`src/rtl/uart_sync_fifo_pkg.sv`:
```
// Shared UART FIFO package: default geometry, depth helper and the
// per-cycle control decode record used by the FIFO top.
package uart_sync_fifo_pkg;

    localparam int unsigned UART_DATA_WIDTH    = 8;
    localparam int unsigned UART_ADDR_BITS     = 4;
    localparam int unsigned UART_ADDR_BITS_MIN = 2;
    localparam int unsigned UART_ADDR_BITS_MAX = 10;

    // Number of entries for a given pointer width.
    function automatic int unsigned fifo_depth(input int unsigned addr_bits);
        return 32'd1 << addr_bits;
    endfunction

    // Decoded outcome of the request inputs for the current cycle.
    typedef struct packed {
        logic rd_ok;        // read accepted, storage read port fires
        logic wr_ok;        // write stored
        logic drop_oldest;  // overwrite-on-full: oldest entry discarded
        logic ovf_evt;      // write found the FIFO full
        logic udf_evt;      // read found the FIFO empty
    } fifo_ctl_t;

endpackage : uart_sync_fifo_pkg

```
`src/rtl/uart_fifo_ram.sv`:
```
// Storage array for the UART FIFO: one synchronous write port and one
// registered read port. The array itself is not reset; only the read
// data register is, so the FIFO output starts at zero.
//   clock, reset_n      : clock, async active-low reset (read register only)
//   wr_en/wr_addr/wr_data : write port
//   rd_en/rd_addr       : read request; rd_data updates one clock later
//   rd_data             : registered read data, holds when rd_en is low
module uart_fifo_ram
    import uart_sync_fifo_pkg::*;
#(
    parameter int unsigned DATA_WIDTH = UART_DATA_WIDTH,
    parameter int unsigned ADDR_BITS  = UART_ADDR_BITS
) (
    input  logic                  clock,
    input  logic                  reset_n,
    input  logic                  wr_en,
    input  logic [ADDR_BITS-1:0]  wr_addr,
    input  logic [DATA_WIDTH-1:0] wr_data,
    input  logic                  rd_en,
    input  logic [ADDR_BITS-1:0]  rd_addr,
    output logic [DATA_WIDTH-1:0] rd_data
);

    localparam int unsigned DEPTH = fifo_depth(ADDR_BITS);

    logic [DATA_WIDTH-1:0] mem [DEPTH];

    // Write port; storage deliberately has no reset.
    always_ff @(posedge clock) begin
        if (wr_en) begin
            mem[wr_addr] <= wr_data;
        end
    end

    // Registered read port; same-address write in the same cycle returns old data.
    always_ff @(posedge clock or negedge reset_n) begin
        if (!reset_n) begin
            rd_data <= '0;
        end else if (rd_en) begin
            rd_data <= mem[rd_addr];
        end
    end

endmodule : uart_fifo_ram

```
`src/rtl/uart_sync_fifo.sv`:
```
// Parametrised synchronous FIFO between the UART engines and host logic.
// Selectable full policy (drop new / overwrite oldest), programmable
// almost-full/almost-empty thresholds, occupancy count, registered
// read-valid strobe, sticky overflow/underflow and synchronous flush.
//   clock, reset_n          : clock, async active-low reset
//   write_flag, data_in     : write request and data
//   read_flag               : read request; data_out/data_valid one clock later
//   flush                   : empty the FIFO (same-cycle read/write ignored)
//   clear_errors            : clear sticky flags (a same-cycle error wins)
//   data_out, data_valid    : registered read data and one-cycle strobe
//   empty_flag, full_flag, almost_empty, almost_full : occupancy flags
//   level                   : occupancy 0..2^ADDR_BITS
//   overflow, underflow     : sticky error flags
module uart_sync_fifo
    import uart_sync_fifo_pkg::*;
#(
    parameter int unsigned DATA_WIDTH = UART_DATA_WIDTH,
    parameter int unsigned ADDR_BITS  = UART_ADDR_BITS,
    parameter bit          OVERWRITE  = 1'b0,
    parameter int unsigned AF_LEVEL   = fifo_depth(ADDR_BITS) - 2,
    parameter int unsigned AE_LEVEL   = 2
) (
    input  logic                  clock,
    input  logic                  reset_n,
    input  logic                  write_flag,
    input  logic [DATA_WIDTH-1:0] data_in,
    input  logic                  read_flag,
    input  logic                  flush,
    input  logic                  clear_errors,
    output logic [DATA_WIDTH-1:0] data_out,
    output logic                  data_valid,
    output logic                  empty_flag,
    output logic                  full_flag,
    output logic                  almost_empty,
    output logic                  almost_full,
    output logic [ADDR_BITS:0]    level,
    output logic                  overflow,
    output logic                  underflow
);

    localparam int unsigned DEPTH = fifo_depth(ADDR_BITS);
    localparam int unsigned LW    = ADDR_BITS + 1;

    localparam logic [LW-1:0] DEPTH_L = LW'(DEPTH);
    localparam logic [LW-1:0] AF_L    = LW'(AF_LEVEL);
    localparam logic [LW-1:0] AE_L    = LW'(AE_LEVEL);

    logic [ADDR_BITS-1:0] wr_ptr;
    logic [ADDR_BITS-1:0] rd_ptr;
    logic [LW-1:0]        level_next;
    logic                 is_full;
    logic                 is_empty;
    fifo_ctl_t            ctl;

    assign is_full  = (level == DEPTH_L);
    assign is_empty = (level == '0);

    // Decode requests against current occupancy; flush suppresses everything.
    always_comb begin
        ctl = '0;
        if (!flush) begin
            ctl.rd_ok   = read_flag && !is_empty;
            ctl.udf_evt = read_flag && is_empty;
            if (write_flag) begin
                // A simultaneous read frees the slot, so full+read+write is not an overflow.
                if (!is_full || ctl.rd_ok) begin
                    ctl.wr_ok = 1'b1;
                end else begin
                    ctl.ovf_evt = 1'b1;
                    if (OVERWRITE) begin
                        ctl.wr_ok       = 1'b1;
                        ctl.drop_oldest = 1'b1;
                    end
                end
            end
        end
    end

    // Occupancy for the next cycle; overwrite-on-full keeps level constant.
    always_comb begin
        level_next = level;
        if (flush) begin
            level_next = '0;
        end else if (ctl.wr_ok && !ctl.rd_ok && !ctl.drop_oldest) begin
            level_next = level + LW'(1);
        end else if (ctl.rd_ok && !ctl.wr_ok) begin
            level_next = level - LW'(1);
        end
    end

    // Pointers wrap naturally modulo depth.
    always_ff @(posedge clock or negedge reset_n) begin
        if (!reset_n) begin
            wr_ptr <= '0;
            rd_ptr <= '0;
        end else if (flush) begin
            wr_ptr <= '0;
            rd_ptr <= '0;
        end else begin
            if (ctl.wr_ok) begin
                wr_ptr <= wr_ptr + ADDR_BITS'(1);
            end
            if (ctl.rd_ok || ctl.drop_oldest) begin
                rd_ptr <= rd_ptr + ADDR_BITS'(1);
            end
        end
    end

    // Level and flags; flags are registered from the next level so they track level exactly.
    always_ff @(posedge clock or negedge reset_n) begin
        if (!reset_n) begin
            level        <= '0;
            empty_flag   <= 1'b1;
            full_flag    <= 1'b0;
            almost_empty <= 1'b1;
            almost_full  <= (AF_L == '0);
        end else begin
            level        <= level_next;
            empty_flag   <= (level_next == '0);
            full_flag    <= (level_next == DEPTH_L);
            almost_empty <= (level_next <= AE_L);
            almost_full  <= (level_next >= AF_L);
        end
    end

    // Read strobe and sticky errors; an error event beats a coincident clear.
    always_ff @(posedge clock or negedge reset_n) begin
        if (!reset_n) begin
            data_valid <= 1'b0;
            overflow   <= 1'b0;
            underflow  <= 1'b0;
        end else begin
            data_valid <= ctl.rd_ok;
            overflow   <= (overflow  && !clear_errors) || ctl.ovf_evt;
            underflow  <= (underflow && !clear_errors) || ctl.udf_evt;
        end
    end

    uart_fifo_ram #(
        .DATA_WIDTH (DATA_WIDTH),
        .ADDR_BITS  (ADDR_BITS)
    ) u_ram (
        .clock   (clock),
        .reset_n (reset_n),
        .wr_en   (ctl.wr_ok),
        .wr_addr (wr_ptr),
        .wr_data (data_in),
        .rd_en   (ctl.rd_ok),
        .rd_addr (rd_ptr),
        .rd_data (data_out)
    );

endmodule : uart_sync_fifo

```
`config.mk`:
```
export PLATFORM = asap7
export DESIGN_NAME = uart_sync_fifo
export DESIGN_NICKNAME = d
export VERILOG_FILES = /design/src/rtl/uart_sync_fifo_pkg.sv /design/src/rtl/uart_fifo_ram.sv /design/src/rtl/uart_sync_fifo.sv
export SDC_FILE = /design/constraint.sdc
export NUM_CORES = 1
export LEC_CHECK = 0
export BUFFER_PORTS_ARGS = -buffer_cell BUFx4_ASAP7_75t_R
export CAP_MARGIN = 10
export CORE_ASPECT_RATIO = 2
export CORE_MARGIN = 0.5
export CORE_UTILIZATION = 38
export CORNER = WC
export CTS_CLUSTER_SIZE = 20
export DETAILED_ROUTE_END_ITERATION = 8
export PLACE_DENSITY = 0.53
export SYNTH_ARGS = -nofsm -noshare
export SYNTH_HDL_FRONTEND = slang
export SYNTH_SLANG_ARGS = --single-unit
```
`constraint.sdc`:
```
# times in ps, capacitances in fF
create_clock -name clock -period 530 [get_ports clock]
set_input_delay 26.5 -clock clock [delete_from_list [all_inputs] [get_ports clock]]
set_output_delay 26.5 -clock clock [all_outputs]
set_load 10 [all_outputs]
```
# Yosys cells after proc, flatten, opt, wreduce, memory -nomap -nowiden
# Memories as Yosys holds them, arrays and structs flattened. A register that Yosys moved wholly into a read port is not among the register bits.
# Index checks and enable logic that the tools add are counted.
[classes] addsub=4 n_mul=0 n_div=0 n_lt_le_gt_ge=2 n_eq_ne=2 shift=0 n_mux=15 bitwise_logic=0 reduce_logical=19
[op_table] operator="$mux W4" n=4
[op_table] operator="$mux W5" n=3
[op_table] operator="$eq A5 B5 Y1 const B" n=2
[op_table] operator="$logic_not A5 Y1" n=2
[op_table] operator="$add A4 B1 Y4 const B" n=2
[op_table] operator="$logic_and A1 B1 Y1" n=6
[op_table] operator="$logic_not A1 Y1" n=6
[op_table] operator="$mux W1" n=6
[op_table] operator="$add A5 B1 Y5 const B" n=1
[op_table] operator="$ge A5 B4 Y1 const B" n=1
[op_table] operator="$le A5 B2 Y1 const B" n=1
[op_table] operator="$sub A5 B1 Y5 const B" n=1
[op_table] operator="$mux W2" n=2
[op_table] operator="$reduce_bool A2 Y1" n=2
[op_table] operator="$logic_or A1 B1 Y1" n=3
[word_totals] register_bits=20 latchBits=0 ram_bits=128 mem_bits_ro=0 in_bits=14 out_inout_bits=20 word_cells=53 memories=1
[memory_table] name="u_ram.mem" words=16 width=8 rd=1 rd_clocked_by_memory_dff=1 wr=1 line="uart_fifo_ram.sv:26" source="logic [DATA_WIDTH-1:0] mem [DEPTH];"

# Logic depth before layout (Yosys ltp)
# Gate-level depths: netlist of run 1.
[logic_depth] word_depth=13 ltp_mapped=9

# Hierarchy
# Synthesis of run 1 repeated with hierarchy kept, for this count alone.
[hier_totals] hier_cells=854 hier_area_um2=112.281
[by_module_without_submodules] module="uart_fifo_ram" n_inst=1 cells_per_inst=706 area_per_inst_um2=92.189 seq_area_each_um2=40.357
[by_module_without_submodules] module="uart_sync_fifo" n_inst=1 cells_per_inst=148 area_per_inst_um2=20.091 seq_area_each_um2=7.582

# Worst setup path after synthesis of run 1
# OpenSTA, ideal clock, no wires.
[synth_path] path_type="flip-flop to flip-flop" startpoint="register level[0]" endpoint="register full_flag" arrival_time_ps=444.8 path_slack_ps=49.1 path_stages_with_launch=8 n_path_buf=1 period_less_slack_ps=480.9 cell_sequence="DFFASRHQNx1 BUFx6f OR3x1 OR5x1 OA21x2 OR3x2 INVx4 AND4x2"
[synth_via] elab_chain_len=13 word_cells_on_any_way=19
[synth_rtl] element="from (decl)" line="uart_sync_fifo.sv:36" source="output logic [ADDR_BITS:0] level,"
[synth_rtl] element="from (signal assigned)" line="uart_sync_fifo.sv:118" source="level <= level_next;"
[synth_rtl] element="$logic_not A5 Y1" line="uart_sync_fifo.sv:56" source="assign is_empty = (level == '0);"
[synth_rtl] element="$logic_not A1 Y1" line="uart_sync_fifo.sv:62" source="ctl.rd_ok = read_flag && !is_empty;"
[synth_rtl] element="$logic_and A1 B1 Y1" line="uart_sync_fifo.sv:62"
[synth_rtl] element="$logic_or A1 B1 Y1" line="uart_sync_fifo.sv:66" source="if (!is_full || ctl.rd_ok) begin"
[synth_rtl] element="$mux W1" line="uart_sync_fifo.sv:66"
[synth_rtl] element="$mux W1" line="uart_sync_fifo.sv:64" source="if (write_flag) begin"
[synth_rtl] element="$mux W2" line="uart_sync_fifo.sv:61" source="if (!flush) begin"
[synth_rtl] element="$logic_not A1 Y1" line="uart_sync_fifo.sv:86" source="end else if (ctl.rd_ok && !ctl.wr_ok) begin"
[synth_rtl] element="$logic_and A1 B1 Y1" line="uart_sync_fifo.sv:86"
[synth_rtl] element="$mux W5" line="uart_sync_fifo.sv:86"
[synth_rtl] element="$mux W5 *" line="uart_sync_fifo.sv:84" source="end else if (ctl.wr_ok && !ctl.rd_ok && !ctl.drop_oldest) begin"
[synth_rtl] element="$mux W5 *" line="uart_sync_fifo.sv:82" source="if (flush) begin"
[synth_rtl] element="net level_next[4]" line="uart_sync_fifo.sv:50" source="logic [LW-1:0] level_next;"
[synth_rtl] element="$eq A5 B5 Y1 *" line="uart_sync_fifo.sv:120" source="full_flag <= (level_next == DEPTH_L);"
[synth_rtl] element="to (signal assigned)" line="uart_sync_fifo.sv:120"
[synth_rtl] element="to (decl)" line="uart_sync_fifo.sv:33" source="output logic full_flag,"
# Mark *: on every way through the listed nets, which the timed path passes. The rest lies on a longest branch.
# A chain may end at the register's enable or synchronous reset.

# Worst setup path after layout of run 1
[layout_path] startpoint="register level[4]" endpoint="register rd_ptr[1]"
[layout_via] elab_chain_len=5
[layout_rtl] element="$logic_not A5 Y1" line="uart_sync_fifo.sv:56"
[layout_rtl] element="$logic_not A1 Y1" line="uart_sync_fifo.sv:62"
[layout_rtl] element="$logic_and A1 B1 Y1" line="uart_sync_fifo.sv:62"
[layout_rtl] element="$mux W2" line="uart_sync_fifo.sv:61"
[layout_rtl] element="$reduce_bool A2 Y1 (no line)"
[layout_rtl] element="to (signal assigned)" line="uart_sync_fifo.sv:104" source="rd_ptr <= rd_ptr + ADDR_BITS'(1);"
[layout_rtl] element="to (decl)" line="uart_sync_fifo.sv:49" source="logic [ADDR_BITS-1:0] rd_ptr;"
# No other way between the ends.

==> results.md, run 1 <==
### Outcome
- run status: completed

### Job
- Max Cap Violations: 0

### CTS
- clock-pin slew reported for the worst setup and hold paths after clock tree synthesis: 19 ps
- Clock Sink Count: 156
- clock root buffer: BUFx8
- maximum level of the CTS H-tree: 4
- maximum root-to-sink buffer count: 2
- clock buffers created by TritonCTS: 17
- TritonCTS clock tree: built
- worst-skew pair later-pin latency: 117 ps

### Critical path
- type of element launching the critical path: flop
- number of cells on the worst reg-to-reg path: 6
- maximum fanout along the worst path: 17
- category of the critical setup timing path: flop to flop
- sort of element at the end of the critical path: flop
- endpoint required time on the critical path: 614 ps
- worst flop-to-flop path endpoint: rd_ptr[1]
- Worst R2R Setup Slack: 19 ps
- arrival time of the worst setup path: 594 ps
- source of the worst register-to-register timing path: level[4]

### Worst hold path
- Worst Hold Class: input port to flop
- start point of the worst hold path: clear_errors
- Hold EP: underflow
- worst hold path stage count: 5

### Pwr
- VDD IR-drop max: 0.00286 V
- total power: 926 uW
- Comb power frac: 28.0%
- sequential share of power: 36.6%
- internal portion of total power: 643 uW
- net switching share of the total power: 30.5%
- part of the power in the clock network: 35.4%
- switching component of the power: 282 uW
- power density relative to cell area: 7150 nW/um^2
- Leakage: 1.57 uW

### Yosys
- number of cells produced by synthesis: 892
- compound-gate portion of the synthesized area: 21.9%
- total number of yosys warnings: 1
- post-synthesis sequential area ratio: 41.6%
- Mapped Area: 115 sq um
- main combinational cell family by area after synthesis: simple AND/OR/NAND/NOR gates
- post-synthesis simple-gate area fraction: 26.0%
- register bit count reported by yosys: 156
- adder-cell share of the synthesized area: 0%
- area share of xor/xnor cells in the synthesized design: 0.695%
- synthesized area per cell: 0.129 sq um
- number of distinct library cells after synthesis: 42

### Floorplanning
- core footprint: 301 sq um
- FP Rows: 91
- Die Footprint: 341 sq um
- chip width: 13.3 um
- Top-Level Pins: 34
- y dimension of the die: 25.6 um
- initial cell density of the core: 38.3%

### STA
- maximum clock frequency: 1960 MHz
- Layout Skew: 12.4 ps
- hold_ws: 6.50 ps
- endpoints failing setup: 0
- hold violation count in the final report: 0
- fin crit share: 96.4%
- transition at the pin with the smallest max-transition slack: 242 ps
- Rel. slew slack: 24.3%
- crit path time final: 511 ps
- setup total negative slack: 0 ps
- final number of max-transition violations: 0
- RSZ-0062 raised after global routing: false

### Global route
- leftover overflow at the end of global routing: 0
- global-route total usage across every layer: 8.66%
- largest net degree at the start of global routing: 69
- wire length of the first global-routing pass: 3620 um
- number of global-route vias before repair: 6719

### Cells and area
- cell area after layout: 130 sq um
- Layout Area Growth over Synthesis: 12.3%
- leading cell type in the layout, fill and taps excluded: NAND2x1
- diode count: 0
- leading cell types in the layout, fill and taps excluded: NAND2x1 (196), DFFHQNx1 (128), OA21x2 (123)
- fraction of final layout cells sized beyond drive strength 1: 35.4%
- Final nets: 953

### Place
- instance area after placement: 121 sq um
- Port-buffer cells: 33
- routability congestion estimate: 0.546
- Post-DP HPWL: 1520 um

### Detailed routing
- routed wire length: 2350 um
- post-detailed-route count of antenna-violating nets: 0
- DRC violations left: 0
- total via count after detailed routing: 7587
- Detailed Route Iter0 Violations: 172
- routed via count divided by cell count: 6.70
- routed length per instance: 2.07 um
- first drt pass iteration count: 4

-- per-layer routing --
metal / wire length (um) / vias to the layer above / global-route usage [%]
M1: - / 3043 / -
M3: 1230 / 270 / 18.3
M6: 0 / 0 / 0
M4: 116 / 30 / 1.78
M7: 0 / - / 0
M2: 961 / 4244 / 19.5
M5: 43 / 0 / 2.44
-- layout make-up --
type,count,area [sq um]
Timing Repair Buffer,82,7.41
Clock buffer,26,6.79
Inverter,99,4.51
Tie cell,28,1.22
Clock inverter,4,0.321
Multi-Input combinational cell,555,56.0
Fill cell,1457,172
Sequential cell,156,47.9
Tap cell,182,5.31
-- cell families (layout without fill, tap and decap cells) --
family          after synthesis  after routing
simple gates                326            326
compound gates              224            224
buf+inv                     180            211
flops                       156            156
xor+xnor                      5              5
other cells                   1             28
-- through the flow --
step / setup slack [ps] / instances / util [%]
floorplan: 49.1 / 919 / -
global placement: 24.0 / 1084 / 40.2
detailed placement: 19.8 / 1084 / 40.2
CTS: 18.5 / 1132 / 43.0
global route: 3.99 / 1132 / 43.0
finish: 19.3 / 1132 / 43.0
-- critical path: stages (launching register included) --
cell,delay [ps]
DFFASRHQNx1,116
AND5x1,76
OR3x1,62
BUFx2,100
NOR2x1,46
XNOR2x2,52
AND2x2,28
-- power groups by stage --
stage | Clock (uW) | Combinational [uW] | Sequential, uW
3_5_place_dp | 0 | 258 | 345
4_1_cts | 333 | 261 | 339
3_3_place_gp | 0 | 257 | 346
5_1_grt | 341 | 272 | 341
2_1_floorplan | 0 | 223 | 344
6_report | 328 | 259 | 339
-- cells in the mapped netlist --
master,number,area (sq um)
NAND2x1,196,17.1
DFFHQNx1,128,37.3
OA21x2,123,12.6
INVx1,95,4.16
OA211x2,65,7.58
BUFx2,54,3.94
OR3x1,49,4.29
AND3x1,29,2.54
DFFASRHQNx1,28,10.6
BUFx3,18,1.57
AO21x1,13,1.14
OR5x1,13,1.52
BUFx6f,8,1.17
NOR2x1,8,0.700
OA31x2,8,1.75
OR4x1,8,0.816
AND2x2,6,0.525
XNOR2x2,4,0.642
AND4x1,3,0.306
AND5x1,3,0.350
AOI21x1,3,0.350
OAI22x1,3,0.437
OR2x2,3,0.262
AND4x2,2,0.233
AND5x2,2,0.583
AO221x1,2,0.292
INVx2,2,0.117
OA221x2,2,0.467
AO32x1,1,0.117
AOI211x1,1,0.175
AOI22x1,1,0.146
BUFx4f,1,0.117
INVx4,1,0.0875
INVx8,1,0.146
NAND3x1,1,0.160
NAND3x2,1,0.292
NOR2x2,1,0.146
OA22x2,1,0.146
OAI21x1,1,0.117
OR3x2,1,0.102
TIEHIx1,1,0.0437
XOR2x2,1,0.160
-- what timing repair did --
action                    4_1_cts  5_1_grt
hold endpoints to repair      148        0
setup buffers                   0        0
hold buffers                   18        0
resized for setup               0        0
-- sequential cells by signal, summed over array words and instances (netlist names) --
signal	count
overflow	1
empty_flag	1
almost_full	1
level	5
wr_ptr	4
full_flag	1
rd_ptr	4
u_ram.rd_data	8
u_ram.mem	128
data_valid	1
underflow	1
almost_empty	1
-- how the worst max path moves through the flow --
stage,from,slack [ps],endpoint
after floorplan,level[0],49,full_flag
after global placement,level[4],24,rd_ptr[1]
after detailed placement,level[4],20,rd_ptr[1]
after CTS,level[4],19,rd_ptr[1]
after global routing,level[4],4,rd_ptr[1]
final,level[4],19,rd_ptr[1]
Power figures use the tool's default switching activity.
==> run 2: changes to the inputs <==
- CORE_UTILIZATION: 38 -> 30
- PLACE_DENSITY: 0.53 -> 0.44
==> run 2 against run 1 <==
  * First-iteration DRC count decreased by 13%
  * Critical endpoint is now full_flag
  * Sequential power about the same
  * Total power increased by 5.4%
  * Combinational power about the same
  * Sequential cell count unchanged
  * Clock skew decreased by 4.3 ps
==> results.md, run 2 (synthesis results as in run 1) <==
### Cells and area
- flip-flop count of the largest register after layout: 128, unchanged
- cell area after layout: 132 sq um, was 130 sq um
- register with the most flip-flops: u_ram.mem, unchanged
- Final nets: 958, was 953
- leading cell types in the layout, fill and taps excluded: NAND2x1 (196), DFFHQNx1 (128), OA21x2 (123), unchanged
- Layout Area Growth over Synthesis: 14.1%, was 12.3%
- fraction of final layout cells sized beyond drive strength 1: 35.8%, was 35.4%
- largest registers ranked by flip-flop count: u_ram.mem (128), u_ram.rd_data (8), level (5), unchanged
- leading cell type in the layout, fill and taps excluded: NAND2x1, unchanged
- diode count: 0, unchanged
- number of inserted filler cells in the final layout: 1819, was 1457

### Detailed routing
- post-detailed-route count of antenna-violating nets: 0, unchanged
- routed wire length: 2550 um, was 2350 um
- routed length per instance: 2.20 um, was 2.07 um
- DRC violations left: 0, unchanged
- wire length on M2: 1070 um, was 961 um
- routed via count divided by cell count: 6.69, was 6.70
- Detailed Route Iter0 Violations: 149, was 172
- total via count after detailed routing: 7757, was 7587
- total M4 wirelength after detailed routing: 97 um, was 116 um
- first drt pass iteration count: 3, was 4
- routed wire length on M3: 1330 um, was 1230 um

### Critical path
- arrival time of the worst setup path: 593 ps, was 594 ps
- crit path cell chain: BUFx2 > NAND3x2 > OR5x1 > OA211x2 > OR3x2 > INVx4 > AND4x2, was AND5x1 > OR3x1 > BUFx2 > NOR2x1 > XNOR2x2 > AND2x2
- family with the most delay on the worst path: simple AND/OR/NAND/NOR gates, unchanged
- Bufs and invs on worst path: 2, was 1
- number of cells on the worst reg-to-reg path: 7, was 6
- category of the critical setup timing path: flop to flop, unchanged
- type of element launching the critical path: flop, unchanged
- worst flop-to-flop path endpoint: full_flag, was rd_ptr[1]
- maximum fanout along the worst path: 6, was 17
- sort of element at the end of the critical path: flop, unchanged
- Worst path slowest cell: DFFASRHQNx1, unchanged
- CP peak stage delay: 116 ps, about the same
- endpoint required time on the critical path: 615 ps, was 614 ps
- source of the worst register-to-register timing path: level[2], was level[4]
- Worst R2R Setup Slack: 21 ps, was 19 ps

### CTS
- Post-CTS Setup Repair Bufs: 0, unchanged
- maximum level of the CTS H-tree: 4, unchanged
- clock-pin slew reported for the worst setup and hold paths after clock tree synthesis: 19 ps, about the same
- clock buffers created by TritonCTS: 17, unchanged
- worst-skew pair later-pin latency: 114 ps, was 117 ps
- maximum root-to-sink buffer count: 2, unchanged
- TritonCTS clock tree: built, unchanged
- Clock Sink Count: 156, unchanged
- Resized Gates After CTS: 0, unchanged
- clock root buffer: BUFx8, unchanged

### STA
- endpoints failing setup: 0, unchanged
- fin crit share: 95.9%, was 96.4%
- setup total negative slack: 0 ps, unchanged
- crit path time final: 509 ps, was 511 ps
- Rel. slew slack: 20.3%, was 24.3%
- Layout Skew: 8.12 ps, was 12.4 ps
- maximum clock frequency: 1970 MHz, was 1960 MHz
- hold violation count in the final report: 0, unchanged
- transition at the pin with the smallest max-transition slack: 255 ps, was 242 ps
- RSZ-0062 raised after global routing: false, unchanged
- final number of max-transition violations: 0, unchanged
- post-route setup slack: 21.5 ps, was 19.3 ps

### Job
- Max Cap Violations: 0, unchanged

### Place
- minimum setup slack after placement: 24.2 ps, was 19.8 ps
- Post-DP HPWL: 1660 um, was 1520 um
- Port-buffer cells: 33, unchanged
- routability congestion estimate: 0.552, was 0.546
- instance area after placement: 122 sq um, was 121 sq um

### Pwr
- power density relative to cell area: 7420 nW/um^2, was 7150 nW/um^2
- Leakage: 1.60 uW, was 1.57 uW
- VDD IR-drop max: 0.00236 V, was 0.00286 V

### Global route
- number of global-route vias before repair: 6697, was 6719
- leftover overflow at the end of global routing: 0, unchanged
- largest net degree at the start of global routing: 38, was 69
- wire length of the first global-routing pass: 3830 um, was 3620 um
- global-route total usage across every layer: 7.35%, was 8.66%

### Outcome
- run status: completed, unchanged

### Floorplanning
- Top-Level Pins: 34, unchanged
- chip width: 14.9 um, was 13.3 um
- FP Rows: 102, was 91
- initial cell density of the core: 30.4%, was 38.3%
- Die Footprint: 427 sq um, was 341 sq um
- y dimension of the die: 28.7 um, was 25.6 um
- core footprint: 379 sq um, was 301 sq um

### Worst hold path
- Worst Hold Class: input port to asynchronous set/reset pin, was input port to flop

==> run 2: cell types whose count changed in the layout (fill, tap and decap cells not counted) <==
cell	before	now
BUFx3	17	15
BUFx5	0	3
BUFx10	3	0
BUFx24	1	5
BUFx6f	3	1
INVx3	3	4
BUFx2	32	37
==> run 2: worst max-delay path by stage <==
| stage | start | endpoint | slack, ps | cells past startpoint |
|---|---|---|---|---|
| 5_1_grt | level[2] | full_flag | 13 | 7 |
| 6_report | level[2] | full_flag | 21 | 7 |
| 4_1_cts | level[2] | full_flag | 24 | 7 |
| 2_1_floorplan | level[0] | full_flag | 49 | 7 |
| 3_5_place_dp | level[2] | full_flag | 24 | 7 |
| 3_3_place_gp | level[2] | full_flag | 29 | 7 |
==> run 2: what timing repair did <==
item / in CTS / in global routing
setup endpoints to repair: 0 / 0
endpoints found under the hold margin: 147 / 0
hold buffers: 18 / 0
==> run 2: stage by stage <==
| step | instances | power, uW | utilization (%) | hold slack [ps] |
|---|---|---|---|---|
| floorplan | 919 | 566 | - | -16.3 |
| global placement | 1111 | 608 | 32.2 | 57.5 |
| detailed placement | 1111 | 608 | 32.2 | 57.6 |
| CTS | 1160 | 984 | 34.7 | 5.18 |
| global route | 1160 | 1010 | 34.7 | 6.60 |
| finish | 1160 | 976 | 34.7 | 7.27 |
==> run 2: worst min-delay path: stages <==
cell and delay [ps]:
BUFx2 19, BUFx4 30, BUFx2 94
==> run 2: per-layer routing <==
layer	vias to the layer above	track usage [%]	part of all wire, %
M7	-	0	0
M6	0	0	0
M5	0	2.31	1.8
M4	33	1.43	3.8
M3	258	15.3	52
M2	4412	16.7	42
M1	3054	-	-
==> run 2: report_power, final <==
group	internal, uW	switching [uW]
Clock	254	120
Combinational	115	146
Sequential	315	25.3
==> run 2: cell type report <==
class / instances / area [sq um] / area share, %
Multi-Input combinational cell: 555 / 56.0 / 42.6
Sequential cell: 156 / 47.9 / 36.4
Clock buffer: 26 / 7.86 / 5.97
Timing Repair Buffer: 87 / 7.73 / 5.87
Tap cell: 204 / 5.95 / 4.52
Inverter: 99 / 4.51 / 3.42
Tie cell: 28 / 1.22 / 0.930
Clock inverter: 5 / 0.394 / 0.299
==> run 3: changes to the inputs <==
- SYNTH_HIERARCHICAL: not set -> 1
- SYNTH_MINIMUM_KEEP_SIZE: not set -> 0
==> run 3 against run 2 <==
  * Maximum frequency shrank 1.9%
  * Register-to-register slack lost 9.9 ps
  * Combinational power is 11% lower
  * Total power down 3.0%
  * Sequential power grew 2%
  * Clock power fell by 2%
  * Synthesized cell count down 4.3%
  * Sequential cell count did not move
  * Critical path depth increased by 1
  * Clock skew is 2.3 ps higher
  * Critical path type unchanged
  * Largest cell class unchanged
  * Largest power group unchanged
  * Highest routed layer unchanged
==> results.md, run 3 <==
### Yosys
- number of distinct library cells after synthesis: 42, unchanged
- library cell occupying the most area in the post-synthesis netlist: DFFHQNx1, unchanged
- most frequently used flop master after synthesis: DFFHQNx1, unchanged
- async set or reset register ratio after synthesis: 17.9%, unchanged
- dominant cell by count in the synthesized netlist: NAND2x1, unchanged
- Synth top area share: 33.2%, was 32.4%
- Mapped Area: 112 sq um, was 115 sq um
- number of cells produced by synthesis: 854, was 892
- synthesized area per cell: 0.131 sq um, was 0.129 sq um
- top cells by count, synth: NAND2x1 (162), DFFHQNx1 (128), OA21x2 (82), was NAND2x1 (196), DFFHQNx1 (128), OA21x2 (123)
- post-synthesis sequential area ratio: 42.7%, was 41.6%
- total number of yosys warnings: 33, was 1
- register bit count reported by yosys: 156, unchanged
- top area cells in the synthesized netlist: DFFHQNx1 (33%), NAND2x1 (13%), DFFASRHQNx1 (9.5%), OA21x2 (7.5%), AO21x1 (5.7%), was DFFHQNx1 (32%), NAND2x1 (15%), OA21x2 (11%), DFFASRHQNx1 (9.2%), OA211x2 (6.6%)

### Detailed routing
- total via count after detailed routing: 7409, was 7757
- routed length per instance: 2.27 um, was 2.20 um
- routed wire length: 2570 um, was 2550 um
- routed wire length on M3: 1310 um, was 1330 um
- DRC violations left: 0, unchanged
- Detailed Route Iter0 Violations: 130, was 149
- first drt pass iteration count: 4, was 3
- total M4 wirelength after detailed routing: 91 um, was 97 um
- post-detailed-route count of antenna-violating nets: 0, unchanged
- wire length on M2: 1120 um, was 1070 um
- routed via count divided by cell count: 6.56, was 6.69

### STA
- crit path time final: 518 ps, was 509 ps
- fin crit share: 97.8%, was 95.9%
- final number of max-transition violations: 0, unchanged
- maximum clock frequency: 1930 MHz, was 1970 MHz
- hold violation count in the final report: 0, unchanged
- Rel. slew slack: 36.2%, was 20.3%
- transition at the pin with the smallest max-transition slack: 204 ps, was 255 ps
- RSZ-0062 raised after global routing: false, unchanged
- post-route setup slack: 11.6 ps, was 21.5 ps
- Layout Skew: 10.4 ps, was 8.12 ps
- endpoints failing setup: 0, unchanged

### Cells and area
- flip-flop count of the largest register after layout: 128, unchanged
- Layout Area Growth over Synthesis: 14.9%, was 14.1%
- Final nets: 928, was 958
- multi-input combinational cell area: 53.8 sq um, was 56.0 sq um
- cell area after layout: 129 sq um, was 132 sq um
- fraction of final layout cells sized beyond drive strength 1: 33.3%, was 35.8%
- area taken by flip-flops and latches: 47.9 sq um, unchanged
- largest registers ranked by flip-flop count: u_ram/mem (128), u_ram/rd_data (8), level (5), was u_ram.mem (128), u_ram.rd_data (8), level (5)
- register with the most flip-flops: u_ram/mem, was u_ram.mem
- post-layout util: 34.8%, was 34.7%
- number of inserted filler cells in the final layout: 1757, was 1819
- diode count: 0, unchanged
- leading cell type in the layout, fill and taps excluded: NAND2x1, unchanged
- leading cell types in the layout, fill and taps excluded: NAND2x1 (160), DFFHQNx1 (128), OA21x2 (82), was NAND2x1 (196), DFFHQNx1 (128), OA21x2 (123)

### Critical path
- category of the critical setup timing path: flop to flop, unchanged
- crit path cell chain: BUFx3 > AND5x2 > OR3x2 > INVx4 > AND5x2 > OR4x1 > AND3x1 > AND4x2, was BUFx2 > NAND3x2 > OR5x1 > OA211x2 > OR3x2 > INVx4 > AND4x2
- maximum fanout along the worst path: 9, was 6
- Critical Path Most Common Cell: AND5x2
- endpoint of the worst setup timing path: full_flag, unchanged
- family with the most delay on the worst path: simple AND/OR/NAND/NOR gates, unchanged
- type of element launching the critical path: flop, unchanged
- Worst path slowest cell: DFFASRHQNx1, unchanged
- arrival time of the worst setup path: 597 ps, was 593 ps
- worst setup path start: level[2], unchanged
- endpoint required time on the critical path: 609 ps, was 615 ps
- sort of element at the end of the critical path: flop, unchanged
- number of cells on the worst reg-to-reg path: 8, was 7
- Bufs and invs on worst path: 2, unchanged
- worst flop-to-flop path endpoint: full_flag, unchanged
- source of the worst register-to-register timing path: level[2], unchanged
- Worst R2R Setup Slack: 12 ps, was 21 ps
- CP peak stage delay: 110 ps, was 116 ps
- number of logic stages on the critical path including buffering: 8, was 7

### Global route
- number of global-route vias before repair: 6794, was 6697
- leftover overflow at the end of global routing: 0, unchanged
- global-route total usage across every layer: 7.79%, was 7.35%
- wire length of the first global-routing pass: 3890 um, was 3830 um
- largest net degree at the start of global routing: 37, was 38

### CTS
- maximum level of the CTS H-tree: 4, unchanged
- clock buffers created by TritonCTS: 17, unchanged
- Clock Sink Count: 156, unchanged
- clock-pin slew reported for the worst setup and hold paths after clock tree synthesis: 20 ps, was 19 ps
- clock root buffer: BUFx8, unchanged
- worst-skew pair later-pin latency: 117 ps, was 114 ps
- maximum root-to-sink buffer count: 2, unchanged
- TritonCTS clock tree: built, unchanged

### Worst hold path
- Worst Hold Class: input port to asynchronous set/reset pin, unchanged

### Pwr
- total power: 947 uW, was 976 uW
- power density relative to cell area: 7340 nW/um^2, was 7420 nW/um^2
- Leakage: 1.59 uW, was 1.60 uW
- VDD IR-drop max: 0.00233 V, was 0.00236 V

### Floorplanning
- core footprint: 371 sq um, was 379 sq um
- chip width: 14.7 um, was 14.9 um
- y dimension of the die: 28.4 um, was 28.7 um
- FP Rows: 101, was 102
- Die Footprint: 416 sq um, was 427 sq um
- initial cell density of the core: 30.3%, was 30.4%
- Top-Level Pins: 34, unchanged

### Outcome
- run status: completed, unchanged

### Place
- routability congestion estimate: 0.529, was 0.552
- Port-buffer cells: 33, unchanged
- instance area after placement: 119 sq um, was 122 sq um
- Post-DP HPWL: 1730 um, was 1660 um
- minimum setup slack after placement: 14.6 ps, was 24.2 ps

### Job
- Max Cap Violations: 0, unchanged

run 3: cell count changes in the layout (fill, tap and decap cells not counted), sizes merged, moves of 5 or more:
cell / before / now
AND2: 6 / 21
OR4: 8 / 22
AND3: 29 / 8
OR3: 50 / 15
NAND2: 196 / 162
OA21: 123 / 82
OA31: 8 / 1
OR5: 13 / 1
AO21: 13 / 73
OAI21: 1 / 6
AO33: 0 / 14
NOR2: 9 / 62
OA211: 65 / 42
INV: 104 / 85
run 3: cell type report:
| class | count | area share, % |
|---|---|---|
| well taps | 202 | 4.57 |
| clock inverters | 9 | 1.10 |
| inverters | 78 | 2.85 |
| clock buffers | 23 | 5.44 |
| tie cells | 28 | 0.949 |
| multi-input cells | 544 | 41.7 |
| flip-flops and latches | 156 | 37.2 |
| repair buffers | 89 | 6.28 |
run 3: tightest hold or removal path, cell delays in order:
cell	delay, ps
BUFx2	19
BUFx4	30
BUFx2	93
run 3: where the power goes:
part,switching (uW),internal [uW]
clock network,131,233
logic,135,99.0
registers,24.8,323
total,291,655
run 3: kinds of logic after synthesis:
kind of cell / Yosys count / share of synthesized area (%)
AOI/OAI and AO/OA: 228 / 21.4
DFF: 156 / 42.7
xor gates and xnor gates: 6 / 0.857
buffers and inverters: 152 / 9.45
and+or+nand+nor: 310 / 25.5
other: 2 / 0.0779
run 3: worst min-delay path by stage:
stage / from / to / slack [ps]
floorplan: reset_n / almost_empty / -16
global placement: reset_n / underflow / 57
detailed placement: reset_n / overflow / 56
CTS: reset_n / overflow / 4
global route: data_in[2] / u_ram/mem[15][2] / 6
finish: reset_n / overflow / 4
run 3: what timing repair did:
| action | CTS | global route |
|---|---|---|
| hold buffers | 18 | 0 |
| hold endpoints to repair | 161 | 0 |
| endpoints found under the setup margin | 0 | 18 |
| resized for setup | 0 | 1 |
| setup buffers | 0 | 3 |
run 3: per-layer routing:
layer / share of wire, % / global-route usage, %
M2: 44 / 18.4
M5: 1.8 / 2.13
M4: 3.5 / 1.44
M7: 0 / 0
M3: 51 / 15.9
M6: 0 / 0
run 3: stage by stage:
stage,hold WS (ps),instances,TNS (ps)
after floorplan,-16.3,880,-0.984
after global placement,57.0,1076,0
after detailed placement,56.1,1076,0
after CTS,4.48,1126,0
after global routing,6.07,1129,0
final,4.14,1129,0
